The PDK used here is ASAP7 with modified .lib files: the timing, capacitance and power values were changed, while the .lef, .gds and wire RC files are unchanged. All results below are for the modified .lib, and differ from what the original PDK gives.

===== src/rtl/uart_pkg.sv =====
// Shared types and timing helpers for the UART blocks.
package uart_pkg;

  typedef enum logic [1:0] {
    PAR_NONE = 2'd0,
    PAR_EVEN = 2'd1,
    PAR_ODD  = 2'd2
  } parity_t;

  typedef enum logic [2:0] {
    IDLE,
    START,
    DATA,
    PAR,
    STOP,
    BREAK
  } rx_state_t;

  // Clock cycles per bit period, truncated towards zero.
  function automatic int bit_cycles(input int freq, input int baud);
    return freq / baud;
  endfunction

endpackage


===== src/rtl/sync_2ff.sv =====
// Two-flop synchroniser for an asynchronous single-bit input.
// The reset value is a parameter so idle-high lines do not see a false edge.
module sync_2ff #(
  parameter logic RST_VAL = 1'b0
) (
  input  logic clk,
  input  logic srst,
  input  logic d,
  output logic q
);

  logic meta_q, meta_d;
  logic sync_q, sync_d;

  always_comb begin
    meta_d = d;
    sync_d = meta_q;
  end

  always_ff @(posedge clk) begin
    if (srst) begin
      meta_q <= RST_VAL;
      sync_q <= RST_VAL;
    end else begin
      meta_q <= meta_d;
      sync_q <= sync_d;
    end
  end

  assign q = sync_q;

endmodule


===== src/rtl/uart_rx_param.sv =====
// Parametrised UART receiver: mid-bit sampling, glitch rejection, parity/frame
// error flags, break handling and a valid/ready output with overrun pulse.
module uart_rx_param
  import uart_pkg::*;
#(
  parameter int FREQ_CLK  = 100000000,
  parameter int BAUD      = 115200,
  parameter int DATA_BITS = 8,
  parameter int PARITY    = 0,
  parameter int STOP_BITS = 1
) (
  input  logic                 Clk,
  input  logic                 Rst,
  input  logic                 RXD,
  output logic [DATA_BITS-1:0] Data_Out,
  output logic                 Data_Valid,
  input  logic                 Data_Ready,
  output logic                 Parity_Err,
  output logic                 Frame_Err,
  output logic                 Overrun,
  output logic                 Busy
);

  localparam int BIT_CYCLES = bit_cycles(FREQ_CLK, BAUD);
  localparam int HALF       = BIT_CYCLES / 2;
  localparam int CW         = $clog2(BIT_CYCLES);

  localparam logic [CW-1:0] HALF_M1   = CW'(HALF - 1);
  localparam logic [CW-1:0] BIT_M1    = CW'(BIT_CYCLES - 1);
  localparam logic [3:0]    LAST_DATA = 4'(DATA_BITS - 1);
  localparam logic [3:0]    LAST_STOP = 4'(STOP_BITS - 1);
  localparam parity_t       PAR_MODE  = parity_t'(PARITY[1:0]);

  if (DATA_BITS < 5 || DATA_BITS > 9) begin : g_err_data_bits
    $error("uart_rx_param: DATA_BITS must be in 5..9");
  end
  if (PARITY < 0 || PARITY > 2) begin : g_err_parity
    $error("uart_rx_param: PARITY must be 0, 1 or 2");
  end
  if (STOP_BITS < 1 || STOP_BITS > 2) begin : g_err_stop_bits
    $error("uart_rx_param: STOP_BITS must be 1 or 2");
  end
  if (BIT_CYCLES < 4) begin : g_err_bit_cycles
    $error("uart_rx_param: FREQ_CLK/BAUD must be at least 4");
  end

  logic rxd_s;

  sync_2ff #(.RST_VAL(1'b1)) u_sync (
    .clk  (Clk),
    .srst (Rst),
    .d    (RXD),
    .q    (rxd_s)
  );

  rx_state_t            state_q, state_d;
  logic [CW-1:0]        cnt_q, cnt_d;
  logic [3:0]           bit_idx_q, bit_idx_d;
  logic [DATA_BITS-1:0] shift_q, shift_d;
  logic                 perr_q, perr_d;
  logic                 ferr_q, ferr_d;
  logic                 rxd_prev_q, rxd_prev_d;
  logic                 complete;

  always_comb begin
    state_d    = state_q;
    cnt_d      = cnt_q + 1'b1;
    bit_idx_d  = bit_idx_q;
    shift_d    = shift_q;
    perr_d     = perr_q;
    ferr_d     = ferr_q;
    rxd_prev_d = rxd_s;
    complete   = 1'b0;

    case (state_q)
      IDLE: begin
        cnt_d = '0;
        if (rxd_prev_q && !rxd_s) begin
          state_d   = START;
          bit_idx_d = '0;
          perr_d    = 1'b0;
          ferr_d    = 1'b0;
        end
      end
      START: begin
        // A line that is high again at mid start bit was only a glitch.
        if (cnt_q == HALF_M1) begin
          cnt_d   = '0;
          state_d = rxd_s ? IDLE : DATA;
        end
      end
      DATA: begin
        if (cnt_q == BIT_M1) begin
          cnt_d   = '0;
          shift_d = {rxd_s, shift_q[DATA_BITS-1:1]};
          if (bit_idx_q == LAST_DATA) begin
            bit_idx_d = '0;
            state_d   = (PAR_MODE == PAR_NONE) ? STOP : PAR;
          end else begin
            bit_idx_d = bit_idx_q + 1'b1;
          end
        end
      end
      PAR: begin
        if (cnt_q == BIT_M1) begin
          cnt_d   = '0;
          perr_d  = (^shift_q) ^ rxd_s ^ (PAR_MODE == PAR_ODD);
          state_d = STOP;
        end
      end
      STOP: begin
        if (cnt_q == BIT_M1) begin
          cnt_d  = '0;
          ferr_d = ferr_q | ~rxd_s;
          if (bit_idx_q == LAST_STOP) begin
            complete  = 1'b1;
            bit_idx_d = '0;
            // A low final stop bit may be a break; hold off until the line idles.
            state_d   = rxd_s ? IDLE : BREAK;
          end else begin
            bit_idx_d = bit_idx_q + 1'b1;
          end
        end
      end
      BREAK: begin
        cnt_d = '0;
        if (rxd_s) begin
          state_d = IDLE;
        end
      end
      default: begin
        state_d = IDLE;
        cnt_d   = '0;
      end
    endcase
  end

  logic [DATA_BITS-1:0] dout_q, dout_d;
  logic                 dv_q, dv_d;
  logic                 pe_q, pe_d;
  logic                 fe_q, fe_d;
  logic                 ovr_q, ovr_d;
  logic                 accept;

  always_comb begin
    dout_d = dout_q;
    dv_d   = dv_q;
    pe_d   = pe_q;
    fe_d   = fe_q;
    ovr_d  = 1'b0;
    accept = dv_q && Data_Ready;

    if (accept) begin
      dv_d = 1'b0;
    end
    if (complete) begin
      if (!dv_q || accept) begin
        dv_d   = 1'b1;
        dout_d = shift_q;
        pe_d   = perr_q;
        fe_d   = ferr_d;
      end else begin
        ovr_d = 1'b1;
      end
    end
  end

  always_ff @(posedge Clk) begin
    if (Rst) begin
      state_q    <= IDLE;
      cnt_q      <= '0;
      bit_idx_q  <= '0;
      shift_q    <= '0;
      perr_q     <= 1'b0;
      ferr_q     <= 1'b0;
      rxd_prev_q <= 1'b1;
      dout_q     <= '0;
      dv_q       <= 1'b0;
      pe_q       <= 1'b0;
      fe_q       <= 1'b0;
      ovr_q      <= 1'b0;
    end else begin
      state_q    <= state_d;
      cnt_q      <= cnt_d;
      bit_idx_q  <= bit_idx_d;
      shift_q    <= shift_d;
      perr_q     <= perr_d;
      ferr_q     <= ferr_d;
      rxd_prev_q <= rxd_prev_d;
      dout_q     <= dout_d;
      dv_q       <= dv_d;
      pe_q       <= pe_d;
      fe_q       <= fe_d;
      ovr_q      <= ovr_d;
    end
  end

  assign Data_Out   = dout_q;
  assign Data_Valid = dv_q;
  assign Parity_Err = pe_q;
  assign Frame_Err  = fe_q;
  assign Overrun    = ovr_q;
  assign Busy       = (state_q != IDLE);

endmodule


===== config.mk =====
export PLATFORM = asap7
export DESIGN_NAME = uart_rx_param
export DESIGN_NICKNAME = d
export VERILOG_FILES = /design/src/rtl/uart_pkg.sv /design/src/rtl/sync_2ff.sv /design/src/rtl/uart_rx_param.sv
export SDC_FILE = /design/constraint.sdc
export NUM_CORES = 1
export LEC_CHECK = 0
export BUFFER_PORTS_ARGS = -buffer_cell BUFx2_ASAP7_75t_R
export CORE_MARGIN = 1
export CORE_UTILIZATION = 54
export CORNER = TC
export DETAILED_ROUTE_END_ITERATION = 10
export GPL_TIMING_DRIVEN = 0
export MAX_ROUTING_LAYER = M5
export PLACE_DENSITY = 0.74
export SLEW_MARGIN = 5
export SYNTH_ARGS = -nofsm -noshare
export SYNTH_HDL_FRONTEND = slang
export SYNTH_SLANG_ARGS = --single-unit
export TC_NLDM_LIB_FILES = /design/modified/asap7sc7p5t_AO_RVT_TT_nldm_211120.lib /design/modified/asap7sc7p5t_INVBUF_RVT_TT_nldm_220122.lib /design/modified/asap7sc7p5t_OA_RVT_TT_nldm_211120.lib /design/modified/asap7sc7p5t_SIMPLE_RVT_TT_nldm_211120.lib /design/modified/asap7sc7p5t_SEQ_RVT_TT_nldm_220123.lib

===== constraint.sdc =====
# times in ps, capacitances in fF
create_clock -name Clk -period 240 [get_ports Clk]
set_clock_uncertainty 15 [all_clocks]
set_input_delay 24 -clock Clk [delete_from_list [all_inputs] [get_ports Clk]]
set_output_delay 24 -clock Clk [all_outputs]
set_load 0.5 [all_outputs]

===== asap7_excerpts/config.mk =====
# Some lines of asap7/config.mk
# A value set with ?= is a default, which the design's own settings replace.
export DONT_USE_CELLS          = *x1p*_ASAP7* *xp*_ASAP7*
export DONT_USE_CELLS          += SDF* ICG*
export IO_PLACER_H             ?= M4
export IO_PLACER_V             ?= M5
export MIN_ROUTING_LAYER       ?= M2
export MIN_CLK_ROUTING_LAYER   ?= M4
export MAX_ROUTING_LAYER       ?= M7

===== asap7_excerpts/tech.lef =====
# Some lines of asap7/lef/asap7_tech_1x_201209.lef
LAYER M2
  TYPE ROUTING ;
  DIRECTION HORIZONTAL ;
  WIDTH 0.018 ;
  PITCH 0.045 0.036 ;
END M2
LAYER M3
  TYPE ROUTING ;
  DIRECTION VERTICAL ;
  PITCH 0.036 ;
  WIDTH 0.018 ;
END M3
LAYER M4
  TYPE ROUTING ;
  DIRECTION HORIZONTAL ;
  PITCH 0.048 ;
  WIDTH 0.024 ;
END M4
LAYER M5
  TYPE ROUTING ;
  DIRECTION VERTICAL ;
  PITCH 0.048 ;
  WIDTH 0.024 ;
END M5
LAYER M6
  TYPE ROUTING ;
  DIRECTION HORIZONTAL ;
  PITCH 0.064 ;
  WIDTH 0.032 ;
END M6
LAYER M7
  TYPE ROUTING ;
  DIRECTION VERTICAL ;
  PITCH 0.064 ;
  WIDTH 0.032 ;
  TYPE ROUTING ;
  DIRECTION VERTICAL ;
END M7
# Some lines of asap7/lef/asap7sc7p5t_28_R_1x_220121a.lef
SITE asap7sc7p5t
  CLASS CORE ;
  SIZE 0.054 BY 0.270 ;
END asap7sc7p5t

===== asap7_excerpts/setRC.tcl =====
# Some lines of asap7/setRC.tcl
# kohm/um and fF/um, for estimates until the routed wires are extracted.
set_layer_rc -layer M2 -resistance 4.62311E-02 -capacitance 1.84542E-01
set_layer_rc -layer M3 -resistance 3.63251E-02 -capacitance 1.53955E-01
set_layer_rc -layer M4 -resistance 2.03083E-02 -capacitance 1.89434E-01
set_layer_rc -layer M5 -resistance 1.93005E-02 -capacitance 1.71593E-01
set_layer_rc -layer M6 -resistance 1.18619E-02 -capacitance 1.76146E-01
set_layer_rc -layer M7 -resistance 1.25311E-02 -capacitance 1.47030E-01
set_wire_rc -signal -resistance 3.23151E-02 -capacitance 1.73323E-01
set_wire_rc -clock -resistance 5.13971E-02 -capacitance 1.44549E-01

===== asap7_excerpts/modified/cells.lib =====
/* Modified .lib (not the original ASAP7 values) */
/* Excerpt of the modified library that the flow read. It holds, for a selection of cell families,
   the type with the most total area after synthesis of run 1. Some cells of the worst setup path
   after layout of run 1 are included. Some of that path's arcs have their delay table, with only
   the index points near the path's slews and loads. Where several tables fit an arc's edges, the
   slowest sets its delay; tables that set no delay on this path are left out. The other tables are
   samples, cut to their first index points. Units and nominal conditions, the same in each file,
   are given once. Everything else is left out. */
/* /design/modified/asap7sc7p5t_AO_RVT_TT_nldm_211120.lib (modified) */
library (asap7sc7p5t_AO_RVT_TT_nldm_211120) {
  delay_model : table_lookup;
  capacitive_load_unit (1,ff);
  leakage_power_unit : "1pW";
  time_unit : "1ps";
  voltage_unit : "1V";
  nom_voltage : 0.7;
  lu_table_template (delay_template_7x7_x1) {
    variable_1 : input_net_transition;
    variable_2 : total_output_net_capacitance;
  }
  cell (AO21x1_ASAP7_75t_R) {
    area : 0.08748;
    leakage_power () {
      value : 61.8798;
    }
    pin (Y) {
      direction : output;
      function : "(A1 * A2) + (B)";
      timing () {
        related_pin : "A1";
        timing_sense : positive_unate;
        timing_type : combinational;
        cell_rise (delay_template_7x7_x1) {
          index_1 ("5, 10, 20");
          index_2 ("0.72, 1.44");
          values ( \
            "13.7994, 16.5078", \
            "14.7163, 17.4234", \
            "16.4006, 19.1106" \
          );
        }
      }
    }
    pin (A1) {
      direction : input;
      capacitance : 0.467061;
      rise_capacitance : 0.467061;
      fall_capacitance : 0.459882;
    }
    pin (A2) {
      direction : input;
      capacitance : 0.478817;
      rise_capacitance : 0.478817;
      fall_capacitance : 0.478472;
    }
    pin (B) {
      direction : input;
      capacitance : 0.479419;
      rise_capacitance : 0.474188;
      fall_capacitance : 0.479419;
    }
  }
}
/* /design/modified/asap7sc7p5t_INVBUF_RVT_TT_nldm_220122.lib (modified) */
library (asap7sc7p5t_INVBUF_RVT_TT_nldm_211120) {
  lu_table_template (delay_template_7x7_x1) {
    variable_1 : input_net_transition;
    variable_2 : total_output_net_capacitance;
  }
  cell (BUFx12f_ASAP7_75t_R) {
    area : 0.26244;
    pin (Y) {
      direction : output;
      function : "A";
      timing () {
        related_pin : "A";
        timing_sense : positive_unate;
        timing_type : combinational;
        cell_fall (delay_template_7x7_x1) {
          index_1 ("5, 10, 20");
          index_2 ("5.76, 11.52, 23.04");
          values ( \
            "13.0025, 14.8909, 18.041", \
            "14.4971, 16.3906, 19.5562", \
            "17.298, 19.1846, 22.3282" \
          );
        }
      }
    }
    pin (A) {
      direction : input;
      capacitance : 2.24916;
      rise_capacitance : 2.24916;
      fall_capacitance : 2.24775;
    }
  }
  cell (BUFx2_ASAP7_75t_R) {
    area : 0.0729;
    leakage_power () {
      value : 106.412;
    }
    pin (Y) {
      direction : output;
      function : "A";
    }
    pin (A) {
      direction : input;
      capacitance : 0.512908;
      rise_capacitance : 0.512908;
      fall_capacitance : 0.512861;
    }
  }
  cell (INVx1_ASAP7_75t_R) {
    area : 0.04374;
    leakage_power () {
      value : 42.4618;
    }
    pin (Y) {
      direction : output;
      function : "!A";
      timing () {
        related_pin : "A";
        timing_sense : negative_unate;
        timing_type : combinational;
        cell_fall (delay_template_7x7_x1) {
          index_1 ("20, 40");
          index_2 ("1.44, 2.88");
          values ( \
            "7.89084, 10.857", \
            "10.5153, 14.5041" \
          );
        }
      }
    }
    pin (A) {
      direction : input;
      capacitance : 0.68812;
      rise_capacitance : 0.68812;
      fall_capacitance : 0.687808;
    }
  }
}
/* /design/modified/asap7sc7p5t_OA_RVT_TT_nldm_211120.lib (modified) */
library (asap7sc7p5t_OA_RVT_TT_nldm_211120) {
  lu_table_template (delay_template_7x7_x1) {
    variable_1 : input_net_transition;
    variable_2 : total_output_net_capacitance;
  }
  power_lut_template (power_template_7x7_x1) {
    variable_1 : input_transition_time;
    variable_2 : total_output_net_capacitance;
  }
  cell (OA211x2_ASAP7_75t_R) {
    area : 0.11664;
    leakage_power () {
      value : 125.172;
    }
    pin (Y) {
      direction : output;
      function : "(A1 * B * C) + (A2 * B * C)";
      timing () {
        related_pin : "B";
        timing_sense : positive_unate;
        timing_type : combinational;
        when : "(A1 * !A2 * C)";
        cell_rise (delay_template_7x7_x1) {
          index_1 ("10, 20");
          index_2 ("1.44, 2.88");
          values ( \
            "21.4013, 24.5492", \
            "23.2191, 26.3655" \
          );
        }
      }
      internal_power () {
        related_pin : "C";
        when : "(!A1 * A2 * B)";
        rise_power (power_template_7x7_x1) {
          index_1 ("5, 10");
          index_2 ("1.44, 2.88");
          values ( \
            "0.306518, 0.316586", \
            "0.303307, 0.313602" \
          );
        }
      }
    }
    pin (A1) {
      direction : input;
      capacitance : 0.405116;
      rise_capacitance : 0.400992;
      fall_capacitance : 0.405116;
    }
    pin (A2) {
      direction : input;
      capacitance : 0.429034;
      rise_capacitance : 0.42882;
      fall_capacitance : 0.429034;
    }
    pin (B) {
      direction : input;
      capacitance : 0.326864;
      rise_capacitance : 0.326864;
      fall_capacitance : 0.321666;
    }
    pin (C) {
      direction : input;
      capacitance : 0.335697;
      rise_capacitance : 0.335697;
      fall_capacitance : 0.32856;
    }
  }
}
/* /design/modified/asap7sc7p5t_SIMPLE_RVT_TT_nldm_211120.lib (modified) */
library (asap7sc7p5t_SIMPLE_RVT_TT_nldm_211120) {
  lu_table_template (delay_template_7x7_x1) {
    variable_1 : input_net_transition;
    variable_2 : total_output_net_capacitance;
  }
  power_lut_template (power_template_7x7_x1) {
    variable_1 : input_transition_time;
    variable_2 : total_output_net_capacitance;
  }
  cell (AND3x1_ASAP7_75t_R) {
    area : 0.08748;
    leakage_power () {
      value : 95.722;
    }
    pin (Y) {
      direction : output;
      function : "(A * B * C)";
      timing () {
        related_pin : "A";
        timing_sense : positive_unate;
        timing_type : combinational;
        cell_rise (delay_template_7x7_x1) {
          index_1 ("5, 10");
          index_2 ("0.72, 1.44");
          values ( \
            "11.3897, 13.3565", \
            "12.0635, 14.0549" \
          );
        }
      }
    }
    pin (A) {
      direction : input;
      capacitance : 0.654628;
      rise_capacitance : 0.653903;
      fall_capacitance : 0.654628;
    }
    pin (B) {
      direction : input;
      capacitance : 0.613847;
      rise_capacitance : 0.613847;
      fall_capacitance : 0.600622;
    }
    pin (C) {
      direction : input;
      capacitance : 0.613042;
      rise_capacitance : 0.613042;
      fall_capacitance : 0.598597;
    }
  }
  cell (NAND2x1_ASAP7_75t_R) {
    area : 0.08748;
    leakage_power () {
      value : 52.0042;
    }
    pin (Y) {
      direction : output;
      function : "(!A) + (!B)";
      timing () {
        related_pin : "B";
        timing_sense : negative_unate;
        timing_type : combinational;
        cell_rise (delay_template_7x7_x1) {
          index_1 ("5, 10");
          index_2 ("0.72, 1.44");
          values ( \
            "6.14587, 8.3823", \
            "7.41826, 9.61308" \
          );
        }
      }
      internal_power () {
        related_pin : "B";
        rise_power (power_template_7x7_x1) {
          index_1 ("5, 10, 20");
          index_2 ("0.72, 1.44");
          values ( \
            "0.368401, 0.383055", \
            "0.353907, 0.365389", \
            "0.33957, 0.348306" \
          );
        }
      }
    }
    pin (A) {
      direction : input;
      capacitance : 1.0991;
      rise_capacitance : 1.0991;
      fall_capacitance : 1.05891;
    }
    pin (B) {
      direction : input;
      capacitance : 1.09927;
      rise_capacitance : 1.09762;
      fall_capacitance : 1.09927;
    }
  }
  cell (NOR2x1_ASAP7_75t_R) {
    area : 0.08748;
    leakage_power () {
      value : 54.1614;
    }
    pin (Y) {
      direction : output;
      function : "(!A * !B)";
      timing () {
        related_pin : "A";
        timing_sense : negative_unate;
        timing_type : combinational;
        cell_rise (delay_template_7x7_x1) {
          index_1 ("5, 10");
          index_2 ("0.72, 1.44, 2.88");
          values ( \
            "8.73638, 11.3774, 16.5801", \
            "10.1517, 12.8136, 18.0434" \
          );
        }
      }
    }
    pin (A) {
      direction : input;
      capacitance : 0.771047;
      rise_capacitance : 0.742082;
      fall_capacitance : 0.771047;
    }
    pin (B) {
      direction : input;
      capacitance : 0.783229;
      rise_capacitance : 0.783229;
      fall_capacitance : 0.781327;
    }
  }
  cell (OR3x1_ASAP7_75t_R) {
    area : 0.08748;
    leakage_power () {
      value : 76.0656;
    }
    pin (Y) {
      direction : output;
      function : "(A) + (B) + (C)";
    }
    pin (A) {
      direction : input;
      capacitance : 0.627;
      rise_capacitance : 0.627;
      fall_capacitance : 0.624777;
    }
    pin (B) {
      direction : input;
      capacitance : 0.586246;
      rise_capacitance : 0.574248;
      fall_capacitance : 0.586246;
    }
    pin (C) {
      direction : input;
      capacitance : 0.586549;
      rise_capacitance : 0.573431;
      fall_capacitance : 0.586549;
    }
  }
  cell (OR4x1_ASAP7_75t_R) {
    area : 0.10206;
    pin (Y) {
      direction : output;
      function : "(A) + (B) + (C) + (D)";
      timing () {
        related_pin : "B";
        timing_sense : positive_unate;
        timing_type : combinational;
        cell_fall (delay_template_7x7_x1) {
          index_1 ("10, 20");
          index_2 ("0.72, 1.44, 2.88");
          values ( \
            "27.2235, 30.3642, 35.4424", \
            "28.903, 32.0352, 37.1129" \
          );
        }
      }
    }
    pin (A) {
      direction : input;
      capacitance : 0.631946;
      rise_capacitance : 0.631946;
      fall_capacitance : 0.628048;
    }
    pin (B) {
      direction : input;
      capacitance : 0.584966;
      rise_capacitance : 0.573538;
      fall_capacitance : 0.584966;
    }
    pin (C) {
      direction : input;
      capacitance : 0.580644;
      rise_capacitance : 0.569251;
      fall_capacitance : 0.580644;
    }
    pin (D) {
      direction : input;
      capacitance : 0.601266;
      rise_capacitance : 0.58808;
      fall_capacitance : 0.601266;
    }
  }
  cell (XNOR2x2_ASAP7_75t_R) {
    area : 0.16038;
    leakage_power () {
      value : 217.614;
    }
    pin (Y) {
      direction : output;
      function : "(A * B) + (!A * !B)";
      timing () {
        related_pin : "A";
        timing_sense : positive_unate;
        timing_type : combinational;
        when : "B";
        cell_rise (delay_template_7x7_x1) {
          index_1 ("5, 10");
          index_2 ("1.44, 2.88");
          values ( \
            "12.7361, 14.8855", \
            "13.4077, 15.5568" \
          );
        }
      }
    }
    pin (A) {
      direction : input;
      capacitance : 1.14773;
      rise_capacitance : 1.1427;
      fall_capacitance : 1.14773;
    }
    pin (B) {
      direction : input;
      capacitance : 1.10961;
      rise_capacitance : 1.10961;
      fall_capacitance : 0.986209;
    }
  }
}
/* /design/modified/asap7sc7p5t_SEQ_RVT_TT_nldm_220123.lib (modified) */
library (asap7sc7p5t_SEQ_RVT_TT_nldm_220123) {
  lu_table_template (delay_template_7x7) {
    variable_1 : input_net_transition;
    variable_2 : total_output_net_capacitance;
  }
  power_lut_template (passive_power_template_7x1) {
    variable_1 : input_transition_time;
  }
  cell (DFFHQNx1_ASAP7_75t_R) {
    area : 0.2916;
    leakage_power () {
      value : 147.032;
    }
    pin (QN) {
      direction : output;
      function : "IQN";
      timing () {
        related_pin : "CLK";
        timing_sense : non_unate;
        timing_type : rising_edge;
        cell_rise (delay_template_7x7) {
          index_1 ("20, 40");
          index_2 ("0.72, 1.44, 2.88");
          values ( \
            "44.0892, 48.237, 54.9836", \
            "48.6798, 52.8295, 59.581" \
          );
        }
      }
    }
    pin (CLK) {
      direction : input;
      capacitance : 0.517462;
      rise_capacitance : 0.517169;
      fall_capacitance : 0.517462;
      internal_power () {
        when : "(!D * !QN)";
        fall_power (passive_power_template_7x1) {
          index_1 ("5, 10, 20");
          values ( \
            "0.70582, 0.701598, 0.694342" \
          );
        }
      }
    }
    pin (D) {
      direction : input;
      capacitance : 0.609116;
      rise_capacitance : 0.609116;
      fall_capacitance : 0.60572;
    }
    ff (IQN,IQNN) {
      clocked_on : "CLK";
      next_state : "!D";
    }
  }
}

Results with the modified .lib:
# --- Cells and area after synthesis of run 1, for the excerpt's cell types ---
synth_cells_by_type:
  columns: ["cell", "n", "area_um2"]
  rows:
  - ["DFFHQNx1", 42, 12.247]
  - ["NAND2x1", 29, 2.537]
  - ["OA211x2", 21, 2.449]
  - ["BUFx2", 22, 1.604]
  - ["INVx1", 36, 1.575]
  - ["XNOR2x2", 9, 1.443]
  - ["AND3x1", 13, 1.137]
  - ["NOR2x1", 11, 0.962]
  - ["OR3x1", 9, 0.787]
  - ["AO21x1", 6, 0.525]
  - ["OR4x1", 5, 0.510]
  - ["BUFx12f", 1, 0.262]
  - ["types not in the excerpt (20)", 61, 7.130]
  - ["all cells", 265, 33.170]

# --- Worst setup path after layout of run 1, arc by arc ---
# With extracted wires. A load is pins plus wire; the timer also models wire resistance, so a delay can differ from the table's value at that load.
layout_path_start:
  path_type: "flip-flop to flip-flop"
  launch_clk_at_ps: 43.5
layout_arcs:
  columns: ["cell", "arc", "edge_in_out", "input_wire_delay_ps", "input_transition_ps", "output_load_fF", "arc_delay_ps", "t_out_ps"]
  rows:
  - ["DFFHQNx1", "CLK->QN", "rise->rise", 0.0, 34.0, 1.43, 51.4, 94.9]
  - ["INVx1", "A->Y", "rise->fall", 0.1, 20.8, 1.44, 8.0, 103.0]
  - ["OR4x1", "D->Y", "fall->fall", 0.1, 8.7, 1.42, 31.8, 134.8]
  - ["OR4x1", "C->Y", "fall->fall", 0.2, 14.8, 1.84, 33.7, 168.7]
  - ["OR4x1", "B->Y", "fall->fall", 0.3, 17.5, 1.50, 31.8, 200.7]
  - ["BUFx6f", "A->Y", "fall->fall", 0.2, 15.3, 7.49, 17.7, 218.7]
  - ["BUFx12f", "A->Y", "fall->fall", 1.5, 12.4, 4.65, 14.6, 234.8]
  - ["NAND2x1", "B->Y", "fall->rise", 0.9, 7.0, 0.51, 6.0, 241.7]
  - ["OA211x2", "B->Y", "rise->rise", 0.0, 10.9, 0.88, 20.3, 262.1]
layout_path_end:
  arrival_time_ps: 262.2
  t_required_ps: 258.6
  setup_slack_ps: -3.6

Results with the modified .lib:
==> metrics.md, run 1 <==
| Metric | Value |
|---|---|
| Status | finished with violations |
| Violated checks | setup timing |
| Nets | 310 |
| Synth top area share | 36.9% |
| Worst R2R End | Data_Out[7] |
| Drt first pass iters | 3 |
| Die Y | 9.84 um |
| Number of I/O pins | 17 |
| CP max FO | 5 |
| Clock slew at reported path FFs | 34 ps |
| Residual DRC | 0 |
| Setup Crit Path Kind | register to register |
| Worst r2r path cells | 8 |
| WP data required | 259 ps |
| CP most frequent cell | OR4x1 |
| CTS tree | done |
| Root buf cell | BUFx2 |
| Vias per cell | 6.11 |
| Crit path cell chain | INVx1 > OR4x1 > OR4x1 > OR4x1 > BUFx6f > BUFx12f > NAND2x1 > OA211x2 |
| Routed WL per cell | 1.42 um |
| R2R setup slack | -4 ps |
| Final Slew Violations | 0 |
| Num rows | 28 |
| Pwr Density | 16,000 nW/um2 |
| Peak VDD IR | 6.80 mV |
| Worst slew margin | 85.3% |
| Post-detailed-route count of antenna-violating nets | 0 |
| TritonCTS Buffers | 5 |
| Dpl hpwl | 359 um |
| Setup Total Neg Slack | -15.0 ps |
| Fin crit period | 244 ps |
| Critical Path End Type | register |
| Worst-skew pair later-pin latency | 44 ps |
| Leading area contributor after synthesis | DFFHQNx1 |
| Switching share of power | 28.6% |
| Initial Util | 56.4% |
| Worst path max stage delay | 51 ps |
| Synth Warn # | 1 |
| Max cap viols | 0 |
| Commonest non-fill, non-tap cells in the layout | BUFx2, DFFHQNx1, INVx1 |
| Total vias in the final route | 2,218 |
| Peak Freq | 4100 MHz |
| Mapped Nets | 269 |
| Synth Cell Area | 33.2 um2 |
| Core area | 58.8 um2 |
| RSZ-0062 raised after global routing | yes |
| Part of the power in combinational logic | 36.4% |
| Synth area leaders | DFFHQNx1, NAND2x1, OA211x2 |
| Die Wd | 9.84 um |
| Yosys cell types | 32 |
| Final Hold Fails | 0 |
| WHS Path Cells | 5 |
| Max clock buf depth | 2 |
| Syn avg cell area | 0.125 um2 |
| Post-synthesis instance total | 265 |
| Worst slew pin tran | 46.9 ps |
| Diodes inserted | 0 |
| Die Area | 96.8 um2 |
| Share of layout cells above drive strength 1 | 44.6% |
| Register area share after synthesis | 36.9% |
| CP startpoint kind | register |
| Clock share of power | 18.9% |
| Worst setup margin | -3.65 ps |
| Initial DRC Count | 41 |
| Routability cong. | 0.571 |
| H-tree Lvls | 2 |
| Leakage | 30.9 nW |
| Fill cell count | 316 |
| Tcrit/Tclk final | 102% |
| Total Wirelength | 516 um |
| Final setup vio count | 6 |
| Commonest non-fill, non-tap cell in the layout | BUFx2 |
| Clock sinks | 42 |
| Int Pwr | 437 uW |
| Psw | 175 uW |
| Tightest Hold Check Type | input pin to register |
| Fin Hold WS | 4.80 ps |
| Arr. time, crit path | 262 ps |
| Flops & latches, synth | 42 |
| CP max stage cell | DFFHQNx1 |
| Pin count of the biggest net entering global routing | 14 |
| I/O Buffers | 15 |
| Worst hold start | Data_Ready |
| Min-Delay Endpoint | Overrun |
| GRT Util Overall | 8.89% |
| Flop pwr share | 44.7% |
| Synth-to-layout area growth | 15.5% |
| Critical R2R Launch | cnt_q[7] |
| First-pass GRT wire length | 882 um |
| Vias in the first global route | 2,073 |
| Total grt overflow | 0 |
[synthesized netlist by cell type (all sizes together)]
cell type  number
AND2            6
AND3           13
AND4            8
AND5            5
AO21            6
AO211           1
AO221           1
AO32            1
AOI21           2
AOI22           1
BUF            32
DFFHQN         42
INV            37
NAND2          29
NAND3           1
NOR2           11
OA21            8
OA211          21
OA22            1
OA31            1
OAI21           3
OR2             8
OR3             9
OR4             6
OR5             1
XNOR2           9
XOR2            2
[power groups by stage]
stage                     Combinational, mW  Sequential (mW)  Clock, mW
final                                 0.223            0.273      0.116
after global routing                  0.231            0.274      0.123
after CTS                             0.221            0.273      0.117
after detailed placement              0.201            0.287          0
after global placement                0.202            0.287          0
after floorplan                       0.181            0.286          0
[routing by layer]
layer | global-route usage [%] | routed length (um) | up-vias
M7 | - | 0 | -
M6 | - | 0 | 0
M5 | 1.34 | 8 | 0
M4 | 1.91 | 39 | 12
M3 | 13.2 | 238 | 90
M2 | 16.8 | 230 | 1165
M1 | - | - | 951
[registers in the layout (all words and copies together) (netlist names), 3 cells and up]
name / flops
Data_Out: 8
bit_idx_q: 4
cnt_q: 10
shift_q: 8
state_q: 3
[worst max-delay path by stage]
| stage | start | end | slack [ps] | cells after the start |
|---|---|---|---|---|
| after floorplan | cnt_q[4] | Data_Out[6] | -19 | 9 |
| after global placement | cnt_q[4] | Data_Out[7] | -36 | 9 |
| after detailed placement | cnt_q[4] | Data_Out[7] | -36 | 9 |
| after CTS | cnt_q[7] | Data_Out[4] | -3 | 8 |
| after global routing | cnt_q[7] | Data_Out[5] | -9 | 8 |
| final | cnt_q[7] | Data_Out[7] | -4 | 8 |
[area by class of cell]
cell class | instances | area (um2) | share of cell area [%]
buffer | 22 | 1.98 | 5.18
multi-input combinational | 154 | 16.4 | 42.8
clock inverter | 2 | 0.146 | 0.381
timing repair buffer | 44 | 3.79 | 9.89
sequential | 42 | 12.2 | 32.0
inverter | 37 | 1.63 | 4.26
clock buffer | 6 | 0.481 | 1.26
tap | 56 | 1.63 | 4.26
[repair_timing]
item,in CTS,in global routing
endpoints found under the hold margin,10,0
setup buffers,17,4
resized for setup,8,2
hold buffers,7,0
pin swaps,13,9
gates cloned,1,0
endpoints found under the setup margin,21,14
[stage by stage]
stage	utilization, %	setup WS (ps)	std cells	area, um2	power (mW)
after floorplan	-	-19.0	265	33.2	0.467
after global placement	61.1	-35.5	336	35.9	0.489
after detailed placement	61.1	-36.1	336	35.9	0.488
after CTS	64.4	-3.13	361	37.9	0.611
final	65.2	-3.65	363	38.3	0.612
after global routing	65.2	-8.55	363	38.3	0.628
[logic make-up after synthesis]
kind of cell / after synthesis / share of synthesized area [%]
and+or+nand+nor: 97 / 27.0
buffers and inverters: 69 / 14.5
AOI/OAI and AO/OA: 46 / 16.2
DFF: 42 / 36.9
xor gates and xnor gates: 11 / 5.32
[critical path, delay by kind of cell (launching register included)]
| kind | cells | cell delay (ps) |
|---|---|---|
| AO/OA/AOI/OAI | 1 | 20 |
| buffers and inverters | 3 | 40 |
| AND/OR/NAND/NOR | 4 | 103 |
| flip-flops | 1 | 51 |
No activity file was read; power rests on OpenSTA's default activity.
==> run 2: changes to the inputs <==
==> constraint.sdc (replaced) <==
# times in ps, capacitances in fF
create_clock -name Clk -period 240 [get_ports Clk]
set_clock_uncertainty 15 [all_clocks]
set_input_delay 48 -clock Clk [delete_from_list [all_inputs] [get_ports Clk]]
set_output_delay 48 -clock Clk [all_outputs]
set_load 0.5 [all_outputs]
Results with the modified .lib:
==> run 2 against run 1 <==
  * The run still ends with setup timing unresolved
  * Maximum frequency hardly changed
  * Register-to-register slack hardly changed
  * Via count up 0.81%
  * Worst setup slack about the same
  * Non-clock buffer count shrank 6
  * Clock-buffer cell count did not move
  * Die area unchanged
  * Wire length is 1.6% lower
  * Global-route usage shrank 0.18 points
  * Sequential power barely moved
  * Sequential cell count stayed put
  * Critical endpoint unchanged
  * Largest cell class unchanged
==> metrics.md, run 2 (same netlist as run 1, synthesis figures left out) <==
| Metric | Value |
|---|---|
| Status | finished with violations (unchanged) |
| Violated checks | setup timing (unchanged) |
| Worst path max stage delay | 51 ps (about the same) |
| Worst-skew pair later-pin latency | 44 ps (about the same) |
| Worst slew margin | 85.3% (about the same) |
| Total vias in the final route | 2,236 (was 2,218) |
| Peak Freq | 4100 MHz (about the same) |
| CTS tree | done (unchanged) |
| Top reg by flops | cnt_q (unchanged) |
| CP Buf/Inv Count | 3 (unchanged) |
| Total grt overflow | 0 (unchanged) |
| M3 WL | 234 um (was 238 um) |
| Die Area | 96.8 um2 (unchanged) |
| Routed WL per cell | 1.42 um (about the same) |
| Leakage | 30.5 nW (was 30.9 nW) |
| First-pass GRT wire length | 865 um (was 882 um) |
| M4 WL | 39 um (unchanged) |
| Sequential cell area | 12.2 um2 (unchanged) |
| Multi-input gate area | 16.4 um2 (unchanged) |
| Fin area | 37.9 um2 (was 38.3 um2) |
| I/O Buffers | 15 (unchanged) |
| Clock slew at reported path FFs | 34 ps (about the same) |
| TritonCTS Buffers | 5 (unchanged) |
| Routability cong. | 0.571 (unchanged) |
| CP top delay family | simple AND/OR/NAND/NOR gates (unchanged) |
| Post-detailed-route count of antenna-violating nets | 0 (unchanged) |
| Max clock buf depth | 2 (unchanged) |
| Final Hold Fails | 0 (unchanged) |
| Drt first pass iters | 3 (unchanged) |
| Final Slew Violations | 0 (unchanged) |
| Area post-placement | 35.9 um2 (unchanged) |
| Die Y | 9.84 um (unchanged) |
| Pin count of the biggest net entering global routing | 14 (unchanged) |
| Nets | 304 (was 310) |
| Arr. time, crit path | 262 ps (about the same) |
| Num rows | 28 (unchanged) |
| Initial DRC Count | 49 (was 41) |
| Residual DRC | 0 (unchanged) |
| H-tree Lvls | 2 (unchanged) |
| Critical Path End Type | register (unchanged) |
| Commonest non-fill, non-tap cell in the layout | DFFHQNx1 (was BUFx2) |
| Tcrit/Tclk final | 102% (about the same) |
| Worst slew pin tran | 46.9 ps (about the same) |
| M2 WL | 226 um (was 230 um) |
| Diodes inserted | 0 (unchanged) |
| CP max FO | 5 (unchanged) |
| Dpl hpwl | 359 um (unchanged) |
| Initial Util | 56.4% (unchanged) |
| Crit path cell chain | INVx1 > OR4x1 > OR4x1 > OR4x1 > BUFx6f > BUFx12f > NAND2x1 > OA211x2 (unchanged) |
| Worst setup margin | -3.69 ps (was -3.65 ps) |
| Final setup vio count | 7 (was 6) |
| Vias per cell | 6.26 (was 6.11) |
| Peak VDD IR | 6.76 mV (was 6.80 mV) |
| Tot Pwr | 610 uW (was 612 uW) |
| CP startpoint kind | register (unchanged) |
| Max FFs per register | 10 (unchanged) |
| Die Wd | 9.84 um (unchanged) |
| Number of I/O pins | 17 (unchanged) |
| Synth-to-layout area growth | 14.2% (was 15.5%) |
| Root buf cell | BUFx2 (unchanged) |
| Fin crit period | 244 ps (about the same) |
| Max cap viols | 0 (unchanged) |
| CP most frequent cell | OR4x1 (unchanged) |
| WP data required | 259 ps (about the same) |
| CP max stage cell | DFFHQNx1 (unchanged) |
| Tightest Hold Check Type | input pin to register (unchanged) |
| Commonest non-fill, non-tap cells in the layout | DFFHQNx1, BUFx2, INVx1 (was BUFx2, DFFHQNx1, INVx1) |
| GRT Util Overall | 8.71% (was 8.89%) |
| Clock sinks | 42 (unchanged) |
| Pwr Density | 16,100 nW/um2 (was 16,000 nW/um2) |
| Vias in the first global route | 2,037 (was 2,073) |
| Core area | 58.8 um2 (unchanged) |
| RSZ-0062 raised after global routing | yes (unchanged) |
| Setup Crit Path Kind | register to register (unchanged) |
| Share of layout cells above drive strength 1 | 43.5% (was 44.6%) |
| Total Wirelength | 508 um (was 516 um) |
| Fill cell count | 317 (was 316) |
run 2: changes by cell type in the layout (fill, tap and decap cells not counted), sizes merged:
| cell | change |
|---|---|
| BUF | -6 |
run 2: repair_timing:
| item | in CTS | in global routing |
|---|---|---|
| resized for setup | 8 | 2 |
| gates cloned | 1 | 0 |
| hold buffers | 1 | 0 |
| pin swaps | 13 | 9 |
| endpoints found under the hold margin | 1 | 0 |
| endpoints found under the setup margin | 21 | 14 |
| setup buffers | 17 | 4 |
run 2: cell type report:
cell class | instances | share of cell area [%]
clock buffers | 6 | 1.27
well taps | 56 | 4.31
multi-input cells | 154 | 43.3
flip-flops and latches | 42 | 32.3
clock inverters | 2 | 0.385
inverters | 37 | 4.31
repair buffers | 38 | 8.85
plain buffers | 22 | 5.23
run 2: where the power goes:
group / total (mW) / switching, mW / internal (mW)
logic: 0.221 / 0.0977 / 0.123
clock network: 0.116 / 0.0736 / 0.0421
registers: 0.273 / 0.00326 / 0.270
total: 0.610 / 0.175 / 0.436
run 2: final timing paths:
kind | slack, ps | depth (start not counted) | to | from
setup / recovery | -4 | 8 | Data_Out[7] | cnt_q[7]
hold / removal | 6 | 3 | Overrun | Data_Ready
setup reg to reg | -4 | 8 | Data_Out[7] | cnt_q[7]
hold reg to reg | 22 | 1 | u_sync.q | u_sync.meta_q
run 2: metal layers:
metal / track usage [%] / vias up / part of all wire (%)
M1: - / 939 / -
M2: 16.3 / 1181 / 44
M3: 12.9 / 104 / 46
M4: 1.91 / 12 / 7.7
M5: 1.34 / 0 / 1.6
M6: - / 0 / 0
M7: - / - / 0
run 2: worst register-to-register path, delay by kind of cell (launching register included):
kind | cells | stage delay (ps)
AO/OA/AOI/OAI | 1 | 20
buffers and inverters | 3 | 42
flip-flops | 1 | 51
AND/OR/NAND/NOR | 4 | 105
run 2: through the flow:
| stage | util (%) | hold WS (ps) | setup TNS (ps) | setup slack, ps | cells |
|---|---|---|---|---|---|
| 4_1_cts | 63.7 | 4.43 | -18.2 | -3.13 | 355 |
| 3_3_place_gp | 61.1 | 22.8 | -273 | -35.5 | 336 |
| 6_report | 64.4 | 5.50 | -15.5 | -3.69 | 357 |
| 5_1_grt | 64.4 | 3.21 | -55.3 | -8.55 | 357 |
| 3_5_place_dp | 61.1 | 23.3 | -275 | -36.1 | 336 |
| 2_1_floorplan | - | 22.6 | -120 | -19.0 | 265 |
==> run 3: changes to the inputs <==
- SYNTH_HIERARCHICAL: not set -> 1
- SYNTH_MINIMUM_KEEP_SIZE: not set -> 0
Results with the modified .lib:
==> run 3 against run 2 <==
  * The flow still finishes with violations (setup timing)
  * Wire length is 1.2% higher
  * Global-route usage increased by 0.081 points
  * Register-to-register slack worse by 4 ps
  * Power fell by 19%
  * Worst setup slack got worse by 3.8 ps
  * Non-clock buffer count decreased by 11
  * Largest cell class unchanged
==> metrics.md, run 3 <==
| Metric | Value |
|---|---|
| Ys async rst share | 0% (unchanged) |
| Initial Util | 55.9% (was 56.4%) |
| First-pass GRT wire length | 855 um (was 865 um) |
| Mapped Nets | 261 (was 269) |
| Total vias in the final route | 2,133 (was 2,236) |
| Die Wd | 9.78 um (was 9.84 um) |
| Dpl hpwl | 357 um (was 359 um) |
| Clock sinks | 42 (unchanged) |
| Root buf cell | BUFx2 (unchanged) |
| Final Slew Violations | 0 (unchanged) |
| Routability cong. | 0.606 (was 0.571) |
| RSZ-0062 raised after global routing | yes (unchanged) |
| Synth top area share | 37.5% (was 36.9%) |
| Initial DRC Count | 36 (was 49) |
| Tot Pwr | 494 uW (was 610 uW) |
| Die Area | 95.6 um2 (was 96.8 um2) |
| Worst slew margin | 85.2% (was 85.3%) |
| Nets | 290 (was 304) |
| Worst r2r path cells | 7 (was 8) |
| Status | finished with violations (unchanged) |
| Setup Crit Path Kind | register to register (unchanged) |
| Routed WL per cell | 1.50 um (was 1.42 um) |
| M2 Usage GRT | 14.8% (was 16.3%) |
| GRT M3 Usage | 13.7% (was 12.9%) |
| WP data required | 267 ps (was 259 ps) |
| Drt first pass iters | 4 (was 3) |
| Tcrit/Tclk final | 103% (was 102%) |
| Violated checks | setup timing (unchanged) |
| Syn avg cell area | 0.127 um2 (was 0.125 um2) |
| CTS tree | done (unchanged) |
| Leakage | 28.0 nW (was 30.5 nW) |
| CP top delay family | simple AND/OR/NAND/NOR gates (unchanged) |
| Fill cell count | 335 (was 317) |
| Grt peak-use layer | M2 (unchanged) |
| Diodes inserted | 0 (unchanged) |
| Synth Warn # | 33 (was 1) |
| I/O Buffers | 16 (was 15) |
| Commonest non-fill, non-tap cells in the layout | DFFHQNx1, INVx1, NAND2x1 (was DFFHQNx1, BUFx2, INVx1) |
| R2R setup slack | -8 ps (was -4 ps) |
| Peak VDD IR | 2.78 mV (was 6.76 mV) |
| CP Buf/Inv Count | 1 (was 3) |
| Residual DRC | 0 (unchanged) |
| Arr. time, crit path | 274 ps (was 262 ps) |
| Max clock buf depth | 2 (unchanged) |
| Final core utilization | 62.2% (was 64.4%) |
| CP max FO | 5 (unchanged) |
| CP startpoint kind | register (unchanged) |
| Peak Freq | 4040 MHz (was 4100 MHz) |
| Pin count of the biggest net entering global routing | 14 (unchanged) |
| Die Y | 9.78 um (was 9.84 um) |
| Total grt overflow | 0 (unchanged) |
| Worst hold start | Data_Ready (unchanged) |
| Fin crit period | 248 ps (was 244 ps) |
| Worst Setup SP | cnt_q[8] (was cnt_q[7]) |
| Synth area leaders | DFFHQNx1, NAND2x1, OA211x2 (unchanged) |
| Synth-to-layout area growth | 11.3% (was 14.2%) |
| Post-synthesis instance total | 257 (was 265) |
| Max cap viols | 0 (unchanged) |
| Worst-skew pair later-pin latency | 45 ps (was 44 ps) |
| Crit path cell chain | OR3x1 > OR5x1 > OR4x1 > NOR2x2 > BUFx6f > NAND2x1 > OA211x2 (was INVx1 > OR4x1 > OR4x1 > OR4x1 > BUFx6f > BUFx12f > NAND2x1 > OA211x2) |
| Critical Path End Type | register (unchanged) |
| Flops & latches, synth | 42 (unchanged) |
| Top reg by flops | cnt_q (unchanged) |
| Worst setup margin | -7.52 ps (was -3.69 ps) |
| Final setup vio count | 11 (was 7) |
| Tightest Hold Check Type | input pin to register (unchanged) |
| Total Wirelength | 514 um (was 508 um) |
| Critical R2R Launch | cnt_q[8] (was cnt_q[7]) |
| Setup Total Neg Slack | -38.5 ps (was -15.5 ps) |
| Pwr Density | 13,600 nW/um2 (was 16,100 nW/um2) |
| Clock slew at reported path FFs | 36 ps (was 34 ps) |
| Commonest non-fill, non-tap cell in the layout | DFFHQNx1 (unchanged) |
| Synth Cell Area | 32.6 um2 (was 33.2 um2) |
| GRT Util Overall | 8.79% (was 8.71%) |
| Top-count cell post-synth | DFFHQNx1 (unchanged) |
| Max FFs per register | 10 (unchanged) |
| Post-detailed-route count of antenna-violating nets | 0 (unchanged) |
| Post-synth top flop | DFFHQNx1 (unchanged) |
| GR Layer Usage M4 | 1.89% (was 1.91%) |
| Vias in the first global route | 1,967 (was 2,037) |
| Core area | 58.4 um2 (was 58.8 um2) |
| TritonCTS Buffers | 5 (unchanged) |
| Final Hold Fails | 0 (unchanged) |
| Num rows | 28 (unchanged) |
| WHS Path Cells | 3 (unchanged) |
| Share of layout cells above drive strength 1 | 40.4% (was 43.5%) |
| Yosys cell types | 31 (was 32) |
| Min-Delay Endpoint | Overrun (unchanged) |
| Register area share after synthesis | 37.5% (was 36.9%) |
| Worst R2R End | Data_Out[4] (was Data_Out[7]) |
| Leading area contributor after synthesis | DFFHQNx1 (unchanged) |
| Worst path max stage delay | 58 ps (was 51 ps) |
| CP max stage cell | DFFHQNx1 (unchanged) |
| Number of I/O pins | 17 (unchanged) |
| Vias per cell | 6.22 (was 6.26) |
| Worst slew pin tran | 47.5 ps (was 46.9 ps) |
| Most frequent cells after synthesis | DFFHQNx1, INVx1, NAND2x1 (unchanged) |
| H-tree Lvls | 2 (unchanged) |
run 3: cell count changes after synthesis, moves of 2 or more:
cell	delta
AND3x1	+4
AND4x1	-2
AND5x1	-3
AO21x1	-2
AOI211x1	+2
BUFx2	-7
BUFx6f	+2
NAND2x1	+5
NOR2x1	-4
OA211x2	-2
OA21x2	-2
OR3x1	+2
run 3: layer usage:
metal  up-vias  wire [um]
M7           -          0
M5           0         18
M3          84        259
M4          16         29
M2        1140        206
M1         893          -
M6           0          0
run 3: final cells by class:
cell class                 instances  area [um2]  share of cell area, %
sequential                        42        12.2                   33.7
multi-input combinational        153        16.1                   44.3
tap                               56        1.63                   4.49
clock inverter                     2       0.146                  0.401
timing repair buffer              39        3.34                   9.19
inverter                          35        1.53                   4.21
clock buffer                       6       0.481                   1.32
buffer                            10       0.875                   2.41
run 3: stage by stage:
step	hold slack (ps)	setup WS, ps	instance area [um2]	std cells
detailed placement	26.9	-44.0	35.5	329
global placement	26.7	-44.1	35.5	329
floorplan	26.4	-27.4	32.7	257
global route	2.03	-14.9	36.3	343
CTS	0.329	-16.5	35.9	337
finish	5.36	-7.52	36.3	343
run 3: kinds of logic after synthesis:
kind of cell	share of synthesized area, %
AND/OR/NAND/NOR	28.8
buffers and inverters	13.2
flip-flops	37.5
AO/OA/AOI/OAI	15.1
XOR/XNOR	5.40
run 3: where the power goes:
part / switching [mW] / internal [mW]
Combinational: 0.0470 / 0.0650
Clock: 0.0742 / 0.0427
Sequential: 0.00513 / 0.260
Total: 0.126 / 0.368
run 3: tightest hold or removal path, cell delays in order:
cell and delay (ps):
BUFx2 10, NOR2x1 13, AND3x1 10
run 3: worst max-delay path by stage:
stage          cells past startpoint  slack [ps]          end
2_1_floorplan                      7         -27  Data_Out[0]
3_3_place_gp                       7         -44  Data_Out[4]
3_5_place_dp                       7         -44  Data_Out[3]
4_1_cts                            8         -16  Data_Out[4]
5_1_grt                            7         -15  Data_Out[4]
6_report                           7          -8  Data_Out[4]
run 3: repair_timing:
action / in CTS / in global routing
setup buffers: 14 / 6
gates resized for setup: 4 / 1
cloned: 1 / 0
endpoints found under the hold margin: 1 / 1
hold buffers: 1 / 1
pin swaps: 27 / 18
endpoints found under the setup margin: 29 / 33
